## src/rtl/roll_sequencer.sv

```systemverilog
`default_nettype none
// ============================================================================
// Module      : roll_sequencer
// Description : Sequences one dice roll. A press latches the die type and
//               loads its maximum face; holding the button spins a BCD
//               down-counter every cycle; release starts a decelerating
//               settle on the 32 Hz tick (step k waits k ticks); the result
//               is then shown until a timeout blanks the display.
// Ports       : clk          system clock (32768 Hz)
//               rst_n        asynchronous active-low reset
//               i_tick       one-cycle 32 Hz pulse from the prescaler
//               i_btn[6:0]   debounced buttons D4,D6,D8,D10,D12,D20,D100
//               o_digit10    BCD tens digit of the current value
//               o_digit1     BCD units digit of the current value
//               o_die_sel    index 0..6 of the latched die
//               o_blank      1 = display off
//               o_busy       1 while rolling or settling
//               o_roll_done  one-cycle pulse on entry to the show phase
// Revision    : 1.0 - initial release
// ============================================================================
module roll_sequencer #(
  parameter int SETTLE_STEPS = 6,
  parameter int SHOW_TICKS   = 320
) (
  input  logic       clk,
  input  logic       rst_n,
  input  logic       i_tick,
  input  logic [6:0] i_btn,
  output logic [3:0] o_digit10,
  output logic [3:0] o_digit1,
  output logic [2:0] o_die_sel,
  output logic       o_blank,
  output logic       o_busy,
  output logic       o_roll_done
);

  localparam int KW = $clog2(SETTLE_STEPS + 1);
  localparam int SW = $clog2(SHOW_TICKS + 1);
  localparam logic [KW-1:0] c_k_last    = KW'(SETTLE_STEPS);
  localparam logic [SW-1:0] c_show_last = SW'(SHOW_TICKS);
  localparam logic [2:0]    c_die_d100  = 3'd6;

  typedef enum logic [1:0] {
    S_SLEEP   = 2'd0,
    S_ROLLING = 2'd1,
    S_SETTLE  = 2'd2,
    S_SHOW    = 2'd3
  } state_t;

  state_t        r_state, w_state_nxt;
  logic [3:0]    r_d10, r_d1, w_d10_nxt, w_d1_nxt;
  logic [2:0]    r_die, w_die_nxt;
  logic [KW-1:0] r_k, w_k_nxt, r_tcnt, w_tcnt_nxt, w_tcnt_inc;
  logic [SW-1:0] r_scnt, w_scnt_nxt, w_scnt_inc;
  logic          r_done, w_done_nxt;
  logic [2:0]    w_lsb;
  logic [7:0]    w_load;
  logic [3:0]    w_step_d10, w_step_d1;
  logic          w_press;

  // Maximum face of each die in BCD; D100 loads 00, which stands for 100.
  function automatic logic [7:0] n_bcd(input logic [2:0] d);
    case (d)
      3'd0:    n_bcd = 8'h04;
      3'd1:    n_bcd = 8'h06;
      3'd2:    n_bcd = 8'h08;
      3'd3:    n_bcd = 8'h10;
      3'd4:    n_bcd = 8'h12;
      3'd5:    n_bcd = 8'h20;
      default: n_bcd = 8'h00;
    endcase
  endfunction

  assign w_press    = |i_btn;
  assign w_tcnt_inc = r_tcnt + 1'b1;
  assign w_scnt_inc = r_scnt + 1'b1;

  // Lowest set button wins when several are pressed together.
  always_comb begin
    w_lsb = 3'd0;
    for (int i = 6; i >= 0; i--) begin
      if (i_btn[i]) w_lsb = 3'(i);
    end
  end

  assign w_load = n_bcd(w_lsb);

  // One BCD decrement step. Ranged dice wrap 01 -> N; D100 wraps 00 -> 99.
  always_comb begin
    w_step_d10 = r_d10;
    w_step_d1  = r_d1;
    if (r_die == c_die_d100 && r_d10 == 4'd0 && r_d1 == 4'd0) begin
      w_step_d10 = 4'd9;
      w_step_d1  = 4'd9;
    end else if (r_die != c_die_d100 && r_d10 == 4'd0 && r_d1 == 4'd1) begin
      {w_step_d10, w_step_d1} = n_bcd(r_die);
    end else if (r_d1 == 4'd0) begin
      w_step_d1  = 4'd9;
      w_step_d10 = r_d10 - 4'd1;
    end else begin
      w_step_d1  = r_d1 - 4'd1;
    end
  end

  always_comb begin
    w_state_nxt = r_state;
    w_d10_nxt   = r_d10;
    w_d1_nxt    = r_d1;
    w_die_nxt   = r_die;
    w_k_nxt     = r_k;
    w_tcnt_nxt  = r_tcnt;
    w_scnt_nxt  = r_scnt;
    w_done_nxt  = 1'b0;
    o_blank     = 1'b1;
    o_busy      = 1'b0;
    case (r_state)
      S_SLEEP: begin
        if (w_press) begin
          w_state_nxt           = S_ROLLING;
          w_die_nxt             = w_lsb;
          {w_d10_nxt, w_d1_nxt} = w_load;
        end
      end
      S_ROLLING: begin
        o_busy = 1'b1;
        if (w_press) begin
          w_d10_nxt = w_step_d10;
          w_d1_nxt  = w_step_d1;
        end else begin
          w_state_nxt = S_SETTLE;
          w_k_nxt     = KW'(1);
          w_tcnt_nxt  = '0;
        end
      end
      S_SETTLE: begin
        o_blank = 1'b0;
        o_busy  = 1'b1;
        if (i_tick) begin
          if (w_tcnt_inc == r_k) begin
            w_d10_nxt  = w_step_d10;
            w_d1_nxt   = w_step_d1;
            w_tcnt_nxt = '0;
            if (r_k == c_k_last) begin
              w_state_nxt = S_SHOW;
              w_done_nxt  = 1'b1;
              w_scnt_nxt  = '0;
              w_k_nxt     = '0;
            end else begin
              w_k_nxt = r_k + 1'b1;
            end
          end else begin
            w_tcnt_nxt = w_tcnt_inc;
          end
        end
      end
      S_SHOW: begin
        o_blank = 1'b0;
        // A new press outranks a timeout landing in the same cycle.
        if (w_press) begin
          w_state_nxt           = S_ROLLING;
          w_die_nxt             = w_lsb;
          {w_d10_nxt, w_d1_nxt} = w_load;
        end else if (i_tick) begin
          if (w_scnt_inc == c_show_last) begin
            w_state_nxt = S_SLEEP;
            w_scnt_nxt  = '0;
          end else begin
            w_scnt_nxt = w_scnt_inc;
          end
        end
      end
      default: w_state_nxt = S_SLEEP;
    endcase
  end

  always_ff @(posedge clk or negedge rst_n) begin
    if (!rst_n) begin
      r_state <= S_SLEEP;
      r_d10   <= 4'd0;
      r_d1    <= 4'd1;
      r_die   <= 3'd0;
      r_k     <= '0;
      r_tcnt  <= '0;
      r_scnt  <= '0;
      r_done  <= 1'b0;
    end else begin
      r_state <= w_state_nxt;
      r_d10   <= w_d10_nxt;
      r_d1    <= w_d1_nxt;
      r_die   <= w_die_nxt;
      r_k     <= w_k_nxt;
      r_tcnt  <= w_tcnt_nxt;
      r_scnt  <= w_scnt_nxt;
      r_done  <= w_done_nxt;
    end
  end

  assign o_digit10   = r_d10;
  assign o_digit1    = r_d1;
  assign o_die_sel   = r_die;
  assign o_roll_done = r_done;

endmodule
`default_nettype wire

```

## config.mk

```make
export PLATFORM = ihp-sg13g2
export DESIGN_NAME = roll_sequencer
export DESIGN_NICKNAME = d
export VERILOG_FILES = /design/src/rtl/roll_sequencer.sv
export SDC_FILE = /design/constraint.sdc
export NUM_CORES = 1
export LEC_CHECK = 0
export BUFFER_PORTS_ARGS = -buffer_cell sg13g2_buf_2
export CORE_ASPECT_RATIO = 1.25
export CORE_MARGIN = 30
export CORE_UTILIZATION = 63
export CTS_CLUSTER_DIAMETER = 60
export DETAILED_ROUTE_END_ITERATION = 10
export GPL_TIMING_DRIVEN = 0
export PLACE_DENSITY = 0.87
export SETUP_SLACK_MARGIN = 0.2
export SKIP_CTS_REPAIR_TIMING = 1
export SKIP_LAST_GASP = 1
export SLEW_MARGIN = 10
export SYNTH_ARGS = -nofsm -noshare
export SYNTH_HDL_FRONTEND = slang
export SYNTH_SLANG_ARGS = --single-unit
```

## constraint.sdc

```tcl
create_clock -name clk -period 2.1 [get_ports clk]
set_clock_uncertainty 0.05 [all_clocks]
set_input_delay 0.315 -clock clk [delete_from_list [all_inputs] [get_ports clk]]
set_output_delay 0.315 -clock clk [all_outputs]
set_load 0.01 [all_outputs]
```

======== Word level (Yosys, flattened, before mapping) ========
Index checks and enable logic that the tools add are counted.
operators by class
  $add $sub $neg .......................... 5
  multiply operators ...................... 0
  divide/modulo/power cells ............... 0
  $lt $le $gt $ge ......................... 0
  equality and inequality tests ........... 30
  shift-type cells ........................ 0
  multiplexer cells ....................... 56
  bitwise operators ....................... 0
  reductions and logical operators ........ 21
operators by type and width
  cell                                                                 number
  6-bit one-hot mux with 6 select lines                                2
  4-bit two-way mux                                                    14
  9-bit two-way mux                                                    6
  3-bit two-way mux                                                    14
  4-bit one-hot mux with 3 select lines                                2
  3-bit == test (second input constant)                                6
  9-bit one-hot mux with 2 select lines                                1
  2-bit two-way mux                                                    8
  2-bit != test (second input constant)                                8
  3-bit by 2-bit == test with 1-bit output (second input constant)     4
  3-bit one-hot mux with 2 select lines                                2
  9-bit by 1-bit adder with 9-bit output (second input constant)       1
  9-bit == test (second input constant)                                1
  3-bit != test (second input constant)                                3
  4-bit logical NOT                                                    2
  2-bit one-hot mux with 4 select lines                                1
  4-bit AND reduction                                                  2
  4-bit by 1-bit subtractor with 4-bit output (second input constant)  2
  7-bit AND reduction                                                  1
  7-bit OR reduction                                                   1
  3-bit by 1-bit adder with 3-bit output (second input constant)       2
  3-bit by 1-bit == test with 1-bit output (second input constant)     2
  3-bit logical NOT                                                    2
  1-bit two-way mux                                                    6
  other kinds (12)                                                     19
storage, ports and cells
  register bits ........................... 29
  latch bits .............................. 0
  bits in writable memories ............... 0
  bits in read-only memories .............. 0
  input bits .............................. 10
  output and inout port bits .............. 14
  word-level logic and storage cells ...... 120
  memories ................................ 0

======== Logic depth before layout (Yosys ltp) ========
Gate-level depths: netlist of the first run.
  depth after elaboration ................. 11
  gate-level depth with buffers ........... 8
  depth with buffers taken out ............ 8

======== Least setup slack after synthesis of the first run ========
OpenSTA, ideal clock, no wires.
  path type ............................... input to register
  from .................................... input i_btn[1]
  to ...................................... register r_scnt[7]
  setup time .............................. 0.128 ns
  arrival time ............................ 1.154 ns
  data required time ...................... 1.922 ns
  path slack .............................. 0.768 ns
  stages .................................. 6
  buffers on the path ..................... 1
  path through ............................ nor4_2 and3_1 o21ai_1 buf_2 or2_1 o21ai_1
between the ends
  longest elaborated chain between the ends .. 3
RTL lines
  what                           line  RTL
  start: declaration             28    input logic [6:0] i_btn,
  7-bit OR reduction             74    assign w_press = |i_btn;
  2-bit != test (no line)        n/a
  6-bit AND reduction (no line)  n/a
  end signal: assignment         193   r_scnt <= w_scnt_nxt;
  end: declaration               54    logic [SW-1:0] r_scnt, w_scnt_nxt, w_scnt_inc;
No other way between the ends.
A chain may end at the register's enable or synchronous reset.

======== Worst setup path after layout of the first run ========
  from .................................... register r_state[1]
  to ...................................... output o_busy
between the ends
  longest elaborated chain between the ends .. 3
  elaborated cells on any way between the ends .. 4
  those cells by class .................... eq/ne (2); mux (1); reduce/logical (1)
RTL lines
  what                                                                              line  RTL
  start: declaration                                                                50    state_t r_state, w_state_nxt;
  start signal: assignment                                                          187   r_state <= w_state_nxt;
  2-bit == test / 2-bit by 1-bit == test with 1-bit output (equally long branches)  116   case (r_state)
  2-bit OR reduction (no line) (*)                                                  n/a
  1-bit two-way mux (*)                                                             116
  end: declaration                                                                  33    output logic o_busy,
Every way passes the cells marked *; elsewhere a longest branch is shown, timed or not.

==> results of run 1 <==
[metrics by stage]
stage	setup WS [ps]	util	instances	total power [uW]	instance area (um2)
floorplan	768	-	232	1210	3440
global placement	483	0.699	255	1340	3650
detailed placement	375	0.712	264	1360	3720
CTS	400	0.740	276	1660	3860
global route	289	0.740	276	1720	3860
finish	401	0.740	276	1650	3860
[cells by family after synthesis]
group                  Yosys count  synth area share
AO/OA/AOI/OAI                   61             0.176
XOR/XNOR                         4            0.0169
buffers and inverters           20            0.0443
flip-flops                      29             0.413
multiplexers                    11            0.0585
AND/OR/NAND/NOR                107             0.292
[worst max-delay path, delay by kind of cell, from the launching register on]
family | cells | cell delay, ps
and+or+nand+nor | 2 | 460
DFF | 1 | 230
buffers and inverters | 3 | 420
[routing by layer]
metal | track usage | vias to the layer above | wire, um
Metal5 | 0 | - | 0
Metal4 | 0.00105 | 0 | 445
Metal3 | 0.0730 | 74 | 2790
Metal2 | 0.140 | 822 | 3340
Metal1 | - | 938 | -
[sequential cells by signal, indices dropped and copies added, names as in the netlist]
| register | cells |
|---|---|
| r_tcnt | 3 |
| r_scnt | 9 |
| o_roll_done | 1 |
| o_digit10 | 4 |
| o_digit1 | 4 |
| r_k | 3 |
| r_state | 2 |
| o_die_sel | 3 |
[worst min-delay path by stage]
stage / from / end / slack (ps) / cells past startpoint
after CTS: r_scnt[7]$_DFFE_PN0P_ / r_scnt[7]$_DFFE_PN0P_ / 260 / 2
after global placement: r_scnt[3]$_DFFE_PN0P_ / r_scnt[3]$_DFFE_PN0P_ / 240 / 2
after floorplan: r_scnt[3]$_DFFE_PN0P_ / r_scnt[3]$_DFFE_PN0P_ / 230 / 2
after detailed placement: r_scnt[8]$_DFFE_PN0P_ / r_scnt[8]$_DFFE_PN0P_ / 250 / 2
final: r_scnt[7]$_DFFE_PN0P_ / r_scnt[7]$_DFFE_PN0P_ / 260 / 2
after global routing: i_tick / r_state[0]$_DFFE_PN0P_ / 290 / 3
[final cells by class]
type | count | area, um2 | area share
flip-flops and latches | 29 | 1420 | 0.368
clock buffers | 9 | 131 | 0.0338
multi-input cells | 183 | 1870 | 0.484
inverters | 14 | 76.2 | 0.0197
repair buffers | 32 | 274 | 0.0709
clock inverters | 3 | 16.3 | 0.00423
plain buffers | 6 | 76.2 | 0.0197
[cell usage after synthesis, drive strengths merged]
| cell type | number |
|---|---|
| o21ai | 38 |
| dfrbpq | 29 |
| nand2 | 21 |
| nor2 | 19 |
| inv | 14 |
| mux2 | 11 |
| a21oi | 10 |
| or2 | 9 |
| nand2b | 8 |
| nor4 | 8 |
| nand3 | 7 |
| nor3 | 7 |
| and3 | 6 |
| buf | 6 |
| nand3b | 6 |
| a21o | 5 |
| a221oi | 5 |
| and2 | 5 |
| nor2b | 5 |
| a22oi | 3 |
| xnor2 | 3 |
| and4 | 2 |
| nand4 | 2 |
| or3 | 2 |
| xor2 | 1 |
[power by group]
group          switching [uW]  internal [uW]
clock                     138            161
combinational             197            209
sequential               79.2            869
total                     414           1240
==> results.sh, run 1 <==
export IMPL_status="finished, final reports clean"
export IMPL_first_global_vias=1739
export IMPL_ir_drop_mv=3.41
export IMPL_worstPathRequired_ps=1740
export IMPL_nWellTaps=0
export IMPL_finalSetupTns_ps=0
export IMPL_synth_nets=242
export IMPL_fmax_mhz=589
export IMPL_die_x_um=126
export IMPL_syn_area_per_cell_um2=14.8
export IMPL_synth_area_leader_cell="dfrbpq_1"
export IMPL_num_antenna_cells=0
export IMPL_r2r_start="r_state[1]$_DFFE_PN0P_"
export IMPL_tritoncts="built"
export IMPL_grt_max_degree=9
export IMPL_port_buffers=23
export IMPL_antenna_found_initial=0
export IMPL_drv_slew=0
export IMPL_tightest_slew_ps=365
export IMPL_synth_seq_cells=29
export IMPL_cts_htree_levels=3
export IMPL_p_leak_uw=0.105
export IMPL_start_kind="flop"
export IMPL_hold_viol=0
export IMPL_r2r_cells=8
export IMPL_wirelength_um=6570
export IMPL_min_period_over_period=0.809
export IMPL_gp_congestion=0.511
export IMPL_ys_seq_area_frac=0.413
export IMPL_grt_overflow=0
export IMPL_critPathSlowestCell="nor2b_1"
export IMPL_num_vias=1834
export IMPL_synth_area_um2=3440
export IMPL_cp_cell_sequence="nor2b_1 > nor2_1 > inv_1 > buf_4 > buf_2"
export IMPL_cts_made_buffers=9
export IMPL_core_um2=5220
export IMPL_grt_usage=0.0514
export IMPL_synth_top_area_share=0.413
export IMPL_clkTransAtPathRegs_ps=40
export IMPL_die_h_um=143
export IMPL_worst_ep_arrival_time_ps=1330
export IMPL_vias_per_cell=6.64
export IMPL_period_minus_slack_ps=1700
export IMPL_io_pins=24
export IMPL_wire_per_inst_um=23.8
export IMPL_clock_sinks=29
export IMPL_r2r_end="o_digit10[3]$_DFFE_PN0P_"
export IMPL_dp_hpwl_um=5090
export IMPL_slowest_delay_ps=290
export IMPL_end_kind="output pin"
export IMPL_endpoint="o_busy"
export IMPL_setup_viol=0
export IMPL_nNetsFinal=285
export IMPL_synthTopCellsByArea="dfrbpq_1, o21ai_1, mux2_1"
export IMPL_rows=21
export IMPL_cp_max_fo=7
export IMPL_ant_nets=0
export IMPL_synth_distinct_cells=32
export IMPL_ys_warn_count=1
export IMPL_final_common_cell="o21ai_1"
export IMPL_cts_path_max_buffers=2
export IMPL_layout_common_cells="o21ai_1, dfrbpq_1, buf_2"
export IMPL_nFillCells=243
export IMPL_rrSetupSlack_ps=450
export IMPL_drv_cap=0
export IMPL_initial_core_util=0.659
export IMPL_syn_to_final_growth_pct=12.2
export IMPL_drc=0
export IMPL_drtIter0Drc=178
export IMPL_hold_class="flop to flop"
export IMPL_critical_path_class="flop to output pin"
export IMPL_die_area_um2=18000
export IMPL_syn_instance_count=232
export IMPL_grt_pass1_wl_um=10400
export IMPL_drv_fanout=0
export IMPL_fin_hold_ws_ps=259
export IMPL_rsz0062_at_grt="false"
export IMPL_final_layout_size_suffix_gt1_frac=0.149
export IMPL_first_pass_iters=4
export IMPL_timing_slew_headroom=0.854
export IMPL_power_density_nw_per_um2=428
export IMPL_startpoint="r_state[1]$_DFFE_PN0P_"
export IMPL_clk_latency_ps=220
export IMPL_cts_root_buf="buf_4"
(Power assumes the default switching activity.)
==> inputs of run 2 (changes only) <==
--- a/config.mk
+++ b/config.mk
@@ -8,11 +8,11 @@
 export BUFFER_PORTS_ARGS = -buffer_cell sg13g2_buf_2
 export CORE_ASPECT_RATIO = 1.25
 export CORE_MARGIN = 30
-export CORE_UTILIZATION = 63
+export CORE_UTILIZATION = 53
 export CTS_CLUSTER_DIAMETER = 60
 export DETAILED_ROUTE_END_ITERATION = 10
 export GPL_TIMING_DRIVEN = 0
-export PLACE_DENSITY = 0.87
+export PLACE_DENSITY = 0.78
 export SETUP_SLACK_MARGIN = 0.2
 export SKIP_CTS_REPAIR_TIMING = 1
 export SKIP_LAST_GASP = 1
==> constraint.sdc (replaced) <==
create_clock -name clk -period 1.5 [get_ports clk]
set_clock_uncertainty 0.05 [all_clocks]
set_input_delay 0.225 -clock clk [delete_from_list [all_inputs] [get_ports clk]]
set_output_delay 0.225 -clock clk [all_outputs]
set_load 0.01 [all_outputs]
==> run 2 against run 1 <==
Net effect: count of clock-buffer cells in the layout unchanged; critical path depth rose by 4; worst hold slack got worse by 52 ps; cell count grew 7.6%; critical path type is now flop to flop; critical endpoint is now o_digit10[0]$_DFFE_PN0P_; largest power group unchanged.
==> results.sh, run 2 (synthesized netlist as in run 1, its figures left out) <==
export IMPL_status="finished, final reports clean"
export IMPL_rsz0062_at_grt="true"
export IMPL_die_area_um2=19800
export IMPL_wire_per_inst_um=24.0
export IMPL_multi_input_area_um2=1930
export IMPL_clk_latency_ps=220
export IMPL_grt_overflow=0
export IMPL_grt_usage=0.0485
export IMPL_tightest_slew_ps=267
export IMPL_min_period_over_period=0.895
export IMPL_setup_ws_ps=158
export IMPL_grt_max_degree=9
export IMPL_largest_register="r_scnt"
export IMPL_fin_area_um2=4190
export IMPL_rrSetupSlack_ps=160
export IMPL_drv_cap=0
export IMPL_hold_depth=3
export IMPL_cp_max_fo=7
export IMPL_fin_util=0.674
export IMPL_dr_wl_metal3_um=3060
export IMPL_cts_htree_levels=3
export IMPL_nNetsFinal=306
export IMPL_die_x_um=132
export IMPL_p_leak_uw=0.150
export IMPL_drt_metal2_wl_um=3620
export IMPL_pre_cts_ws_ps=-135
export IMPL_first_global_vias=1746
export IMPL_r2r_cells=9
export IMPL_nFillCells=312
export IMPL_io_pins=24
export IMPL_layout_common_cells="o21ai_1, buf_2, buf_1"
export IMPL_wirelength_um=7140
export IMPL_worstPathRequired_ps=1550
export IMPL_largest_reg_flops=9
export IMPL_gp_congestion=0.534
export IMPL_num_antenna_cells=0
export IMPL_final_common_cell="o21ai_1"
export IMPL_vias_per_cell=6.44
export IMPL_cts_root_buf="buf_4"
export IMPL_drv_fanout=0
export IMPL_initial_core_util=0.554
export IMPL_num_vias=1912
export IMPL_dp_hpwl_um=5220
export IMPL_final_layout_size_suffix_gt1_frac=0.239
export IMPL_period_minus_slack_ps=1340
export IMPL_setup_viol=0
export IMPL_worst_ep_arrival_time_ps=1390
export IMPL_cts_made_buffers=9
export IMPL_drc=0
export IMPL_core_um2=6220
export IMPL_port_buffers=23
export IMPL_end_kind="flop"
export IMPL_clkTransAtPathRegs_ps=40
export IMPL_cts_path_max_buffers=2
export IMPL_grt_pass1_wl_um=10600
export IMPL_clock_sinks=29
export IMPL_ir_drop_mv=4.54
export IMPL_first_pass_iters=4
export IMPL_tritoncts="built"
export IMPL_drv_slew=0
export IMPL_seqCellArea_um2=1440
export IMPL_die_h_um=150
export IMPL_wl_metal4_um=445
export IMPL_hold_class="input pin to flop"
export IMPL_rows=23
export IMPL_syn_to_final_growth_pct=21.8
export IMPL_post_dp_cell_area_um2=3720
export IMPL_start_kind="flop"
export IMPL_power_density_nw_per_um2=563
export IMPL_hold_viol=0
export IMPL_critical_path_class="flop to flop"
export IMPL_antenna_found_initial=0
export IMPL_drtIter0Drc=151
export IMPL_fmax_mhz=745
export IMPL_ant_nets=0
export IMPL_timing_slew_headroom=0.894
export IMPL_nWellTaps=0
## run 2: changes by cell type in the layout (fill, tap and decap cells not counted), sizes merged
| cell | previous run | this run |
|---|---|---|
| buf | 47 | 68 |
## run 2: area by class of cell
| type | instances | area share |
|---|---|---|
| clock buffer | 9 | 0.0312 |
| clock inverter | 3 | 0.00389 |
| timing repair buffer | 53 | 0.118 |
| inverter | 14 | 0.0190 |
| multi-input combinational | 183 | 0.460 |
| buffer | 6 | 0.0260 |
| sequential | 29 | 0.343 |
## run 2: final timing paths
check                                            from                       end
worst min register to register  r_tcnt[2]$_DFFE_PN0P_     r_tcnt[2]$_DFFE_PN0P_
worst max register to register     r_k[0]$_DFFE_PN0P_  o_digit10[0]$_DFFE_PN0P_
min in group asynchronous                       rst_n     r_scnt[2]$_DFFE_PN0P_
worst max-delay path               r_k[0]$_DFFE_PN0P_  o_digit10[0]$_DFFE_PN0P_
max in group asynchronous                       rst_n   o_digit1[1]$_DFFE_PN0P_
worst min-delay path                           i_tick    r_state[0]$_DFFE_PN0P_
## run 2: worst max-delay path, cell delays in order, from the launching register on
cell,delay [ps]
dfrbpq_1,190
buf_8,80
buf_16,70
inv_2,30
nor4_2,140
a221oi_1,160
o21ai_1,130
buf_4,150
nand2_2,80
mux2_1,150
## run 2: where the power goes
| group | total (uW) | switching (uW) | internal, uW |
|---|---|---|---|
| Sequential | 1330 | 115 | 1220 |
| Clock | 415 | 190 | 225 |
| Combinational | 611 | 286 | 325 |
## run 2: stage by stage
stage,setup TNS (ps),instances,hold slack [ps],power (uW)
6_report,0,297,207,2360
5_1_grt,0,297,191,2470
4_1_cts,-925,276,178,2320
3_5_place_dp,-1300,264,251,1900
3_3_place_gp,-82.5,255,242,1880
2_1_floorplan,0,232,227,1690
## run 2: metal layers
layer / track usage / up-vias / share of wire
Metal4: 0.00355 / 2 / 0.062
Metal2: 0.128 / 868 / 0.51
Metal3: 0.0700 / 64 / 0.43
Metal1: - / 978 / -
Metal5: 0 / - / 0.0022
==> inputs of run 3 (changes only) <==
--- a/config.mk
+++ b/config.mk
@@ -8,15 +8,15 @@
 export BUFFER_PORTS_ARGS = -buffer_cell sg13g2_buf_2
 export CORE_ASPECT_RATIO = 1.25
 export CORE_MARGIN = 30
-export CORE_UTILIZATION = 53
+export CORE_UTILIZATION = 63
 export CTS_CLUSTER_DIAMETER = 60
 export DETAILED_ROUTE_END_ITERATION = 10
 export GPL_TIMING_DRIVEN = 0
-export PLACE_DENSITY = 0.78
+export PLACE_DENSITY = 0.87
 export SETUP_SLACK_MARGIN = 0.2
 export SKIP_CTS_REPAIR_TIMING = 1
 export SKIP_LAST_GASP = 1
-export SLEW_MARGIN = 10
+export SLEW_MARGIN = 20
 export SYNTH_ARGS = -nofsm -noshare
 export SYNTH_HDL_FRONTEND = slang
 export SYNTH_SLANG_ARGS = --single-unit
==> constraint.sdc (replaced) <==
create_clock -name clk -period 1.6 [get_ports clk]
set_clock_uncertainty 0.05 [all_clocks]
set_input_delay 0.24 -clock clk [delete_from_list [all_inputs] [get_ports clk]]
set_output_delay 0.24 -clock clk [all_outputs]
set_load 0.01 [all_outputs]
==> run 3 against run 2 <==
Net effect: non-clock buffer count fell by 1; register-to-register slack improved by 30 ps; fmax fell by 5.2%; critical path depth fell by 1; via count rose by 0.52%; sequential cell count did not move; clock power fell by 5.1%; first-iteration DRC count rose by 59%; global-route usage rose by 0.29 points; worst hold slack got worse by 5.4 ps; sequential power fell by 6%; sequential share of layout area rose by 0.61 points; critical path type unchanged; critical endpoint is now o_digit1[3]$_DFFE_PN0P_; largest power group unchanged.
==> results.sh, run 3 (synthesized netlist as in run 1, its figures left out) <==
export IMPL_status="finished, final reports clean"
export IMPL_first_global_vias=1739
export IMPL_core_um2=5220
export IMPL_die_area_um2=18000
export IMPL_critical_path_class="flop to flop"
export IMPL_largest_register="r_scnt"
export IMPL_cp_max_fo=4
export IMPL_clk_latency_ps=220
export IMPL_syn_to_final_growth_pct=19.4
export IMPL_worst_ep_arrival_time_ps=1470
export IMPL_min_period_over_period=0.885
export IMPL_worstPathRequired_ps=1660
export IMPL_end_kind="flop"
export IMPL_finalNonFillerCells=296
export IMPL_cts_root_buf="buf_4"
export IMPL_r2r_start="r_k[2]$_DFFE_PN0P_"
export IMPL_rsz0062_at_grt="false"
export IMPL_gp_congestion=0.511
export IMPL_hold_viol=0
export IMPL_fin_area_um2=4110
export IMPL_drv_cap=0
export IMPL_setup_viol=0
export IMPL_final_common_cell="o21ai_1"
export IMPL_grt_pass1_wl_um=10400
export IMPL_drv_fanout=0
export IMPL_ant_nets=0
export IMPL_dp_hpwl_um=5090
export IMPL_nNetsFinal=305
export IMPL_endpoint="o_digit1[3]$_DFFE_PN0P_"
export IMPL_grt_usage=0.0514
export IMPL_cts_path_max_buffers=2
export IMPL_largest_reg_flops=9
export IMPL_wl_metal4_um=414
export IMPL_nWellTaps=0
export IMPL_grt_overflow=0
export IMPL_wirelength_um=7150
export IMPL_hold_class="input pin to flop"
export IMPL_ir_drop_mv=4.49
export IMPL_p_total_uw=2220
export IMPL_io_pins=24
export IMPL_power_density_nw_per_um2=539
export IMPL_antenna_found_initial=0
export IMPL_drv_slew=0
export IMPL_cts_htree_levels=3
export IMPL_layout_common_cells="o21ai_1, buf_2, buf_1"
export IMPL_cts_made_buffers=9
export IMPL_final_layout_size_suffix_gt1_frac=0.209
export IMPL_die_h_um=143
export IMPL_finalSetupTns_ps=0
export IMPL_fmax_mhz=706
export IMPL_timing_slew_headroom=0.888
export IMPL_num_vias=1922
export IMPL_port_buffers=23
export IMPL_grt_max_degree=9
export IMPL_tritoncts="built"
export IMPL_vias_per_cell=6.49
export IMPL_start_kind="flop"
export IMPL_hold_depth=3
export IMPL_min_from="i_tick"
export IMPL_dr_wl_metal3_um=2910
export IMPL_clock_sinks=29
export IMPL_rows=21
export IMPL_wire_per_inst_um=24.2
export IMPL_num_antenna_cells=0
export IMPL_drtIter0Drc=240
export IMPL_drt_metal2_wl_um=3830
export IMPL_drc=0
export IMPL_rrSetupSlack_ps=180
export IMPL_r2r_end="o_digit1[3]$_DFFE_PN0P_"
export IMPL_r2r_cells=8
export IMPL_initial_core_util=0.659
export IMPL_die_x_um=126
export IMPL_startpoint="r_k[2]$_DFFE_PN0P_"
export IMPL_dp_cells=264
export IMPL_first_pass_iters=4
export IMPL_tightest_slew_ps=281
export IMPL_clkTransAtPathRegs_ps=40
export IMPL_period_minus_slack_ps=1420
export IMPL_p_leak_uw=0.0945
export IMPL_post_dp_cell_area_um2=3720
[run 3: changes by cell type in the layout (fill, tap and decap cells not counted), moves of 2 or more]
cell and delta:
buf_8 -3, nor2_1 +2, dfrbpq_1 +2, dfrbpq_2 -2
nor2_2 -2, buf_1 +2
[run 3: stage by stage]
step / hold slack, ps / setup slack [ps] / utilization
2_1_floorplan: 227 / 295 / -
3_3_place_gp: 244 / 58.3 / 0.699
3_5_place_dp: 247 / -50.2 / 0.712
4_1_cts: 195 / -45.3 / 0.740
5_1_grt: 217 / 97.0 / 0.787
6_report: 201 / 184 / 0.787
[run 3: area by class of cell]
| type | count | area, um2 |
|---|---|---|
| Multi-Input combinational cell | 183 | 1910 |
| Sequential cell | 29 | 1430 |
| Fill cell | 222 | 1110 |
| Timing Repair Buffer | 52 | 463 |
| Clock buffer | 9 | 131 |
| Inverter | 14 | 79.8 |
| Buffer | 6 | 78.0 |
| Clock inverter | 3 | 16.3 |
[run 3: power by group]
part	switching (uW)	internal, uW
clock	183	211
combinational	270	301
sequential	109	1140
[run 3: worst max-delay path: stages, from the launching register on]
cell and delay (ps):
dfrbpq_2 200, xnor2_1 130, and2_1 100, a221oi_1 270, buf_1 150, buf_1 90, nor2_2 40, a221oi_1 150
or3_1 120
[run 3: how the worst min path moves through the flow]
| stage | slack (ps) | to |
|---|---|---|
| final | 200 | r_state[0]$_DFFE_PN0P_ |
| after global routing | 220 | o_roll_done$_DFF_PN0_ |
| after CTS | 200 | r_state[0]$_DFFE_PN0P_ |
| after detailed placement | 250 | r_scnt[8]$_DFFE_PN0P_ |
| after global placement | 240 | r_scnt[3]$_DFFE_PN0P_ |
| after floorplan | 230 | r_scnt[3]$_DFFE_PN0P_ |
[run 3: layer usage]
layer   up-vias  global-route usage  part of all wire
Metal1      976                   -                 -
Metal2      878               0.140              0.54
Metal3       68              0.0730              0.41
Metal4        0             0.00105             0.058
Metal5        -                   0                 0
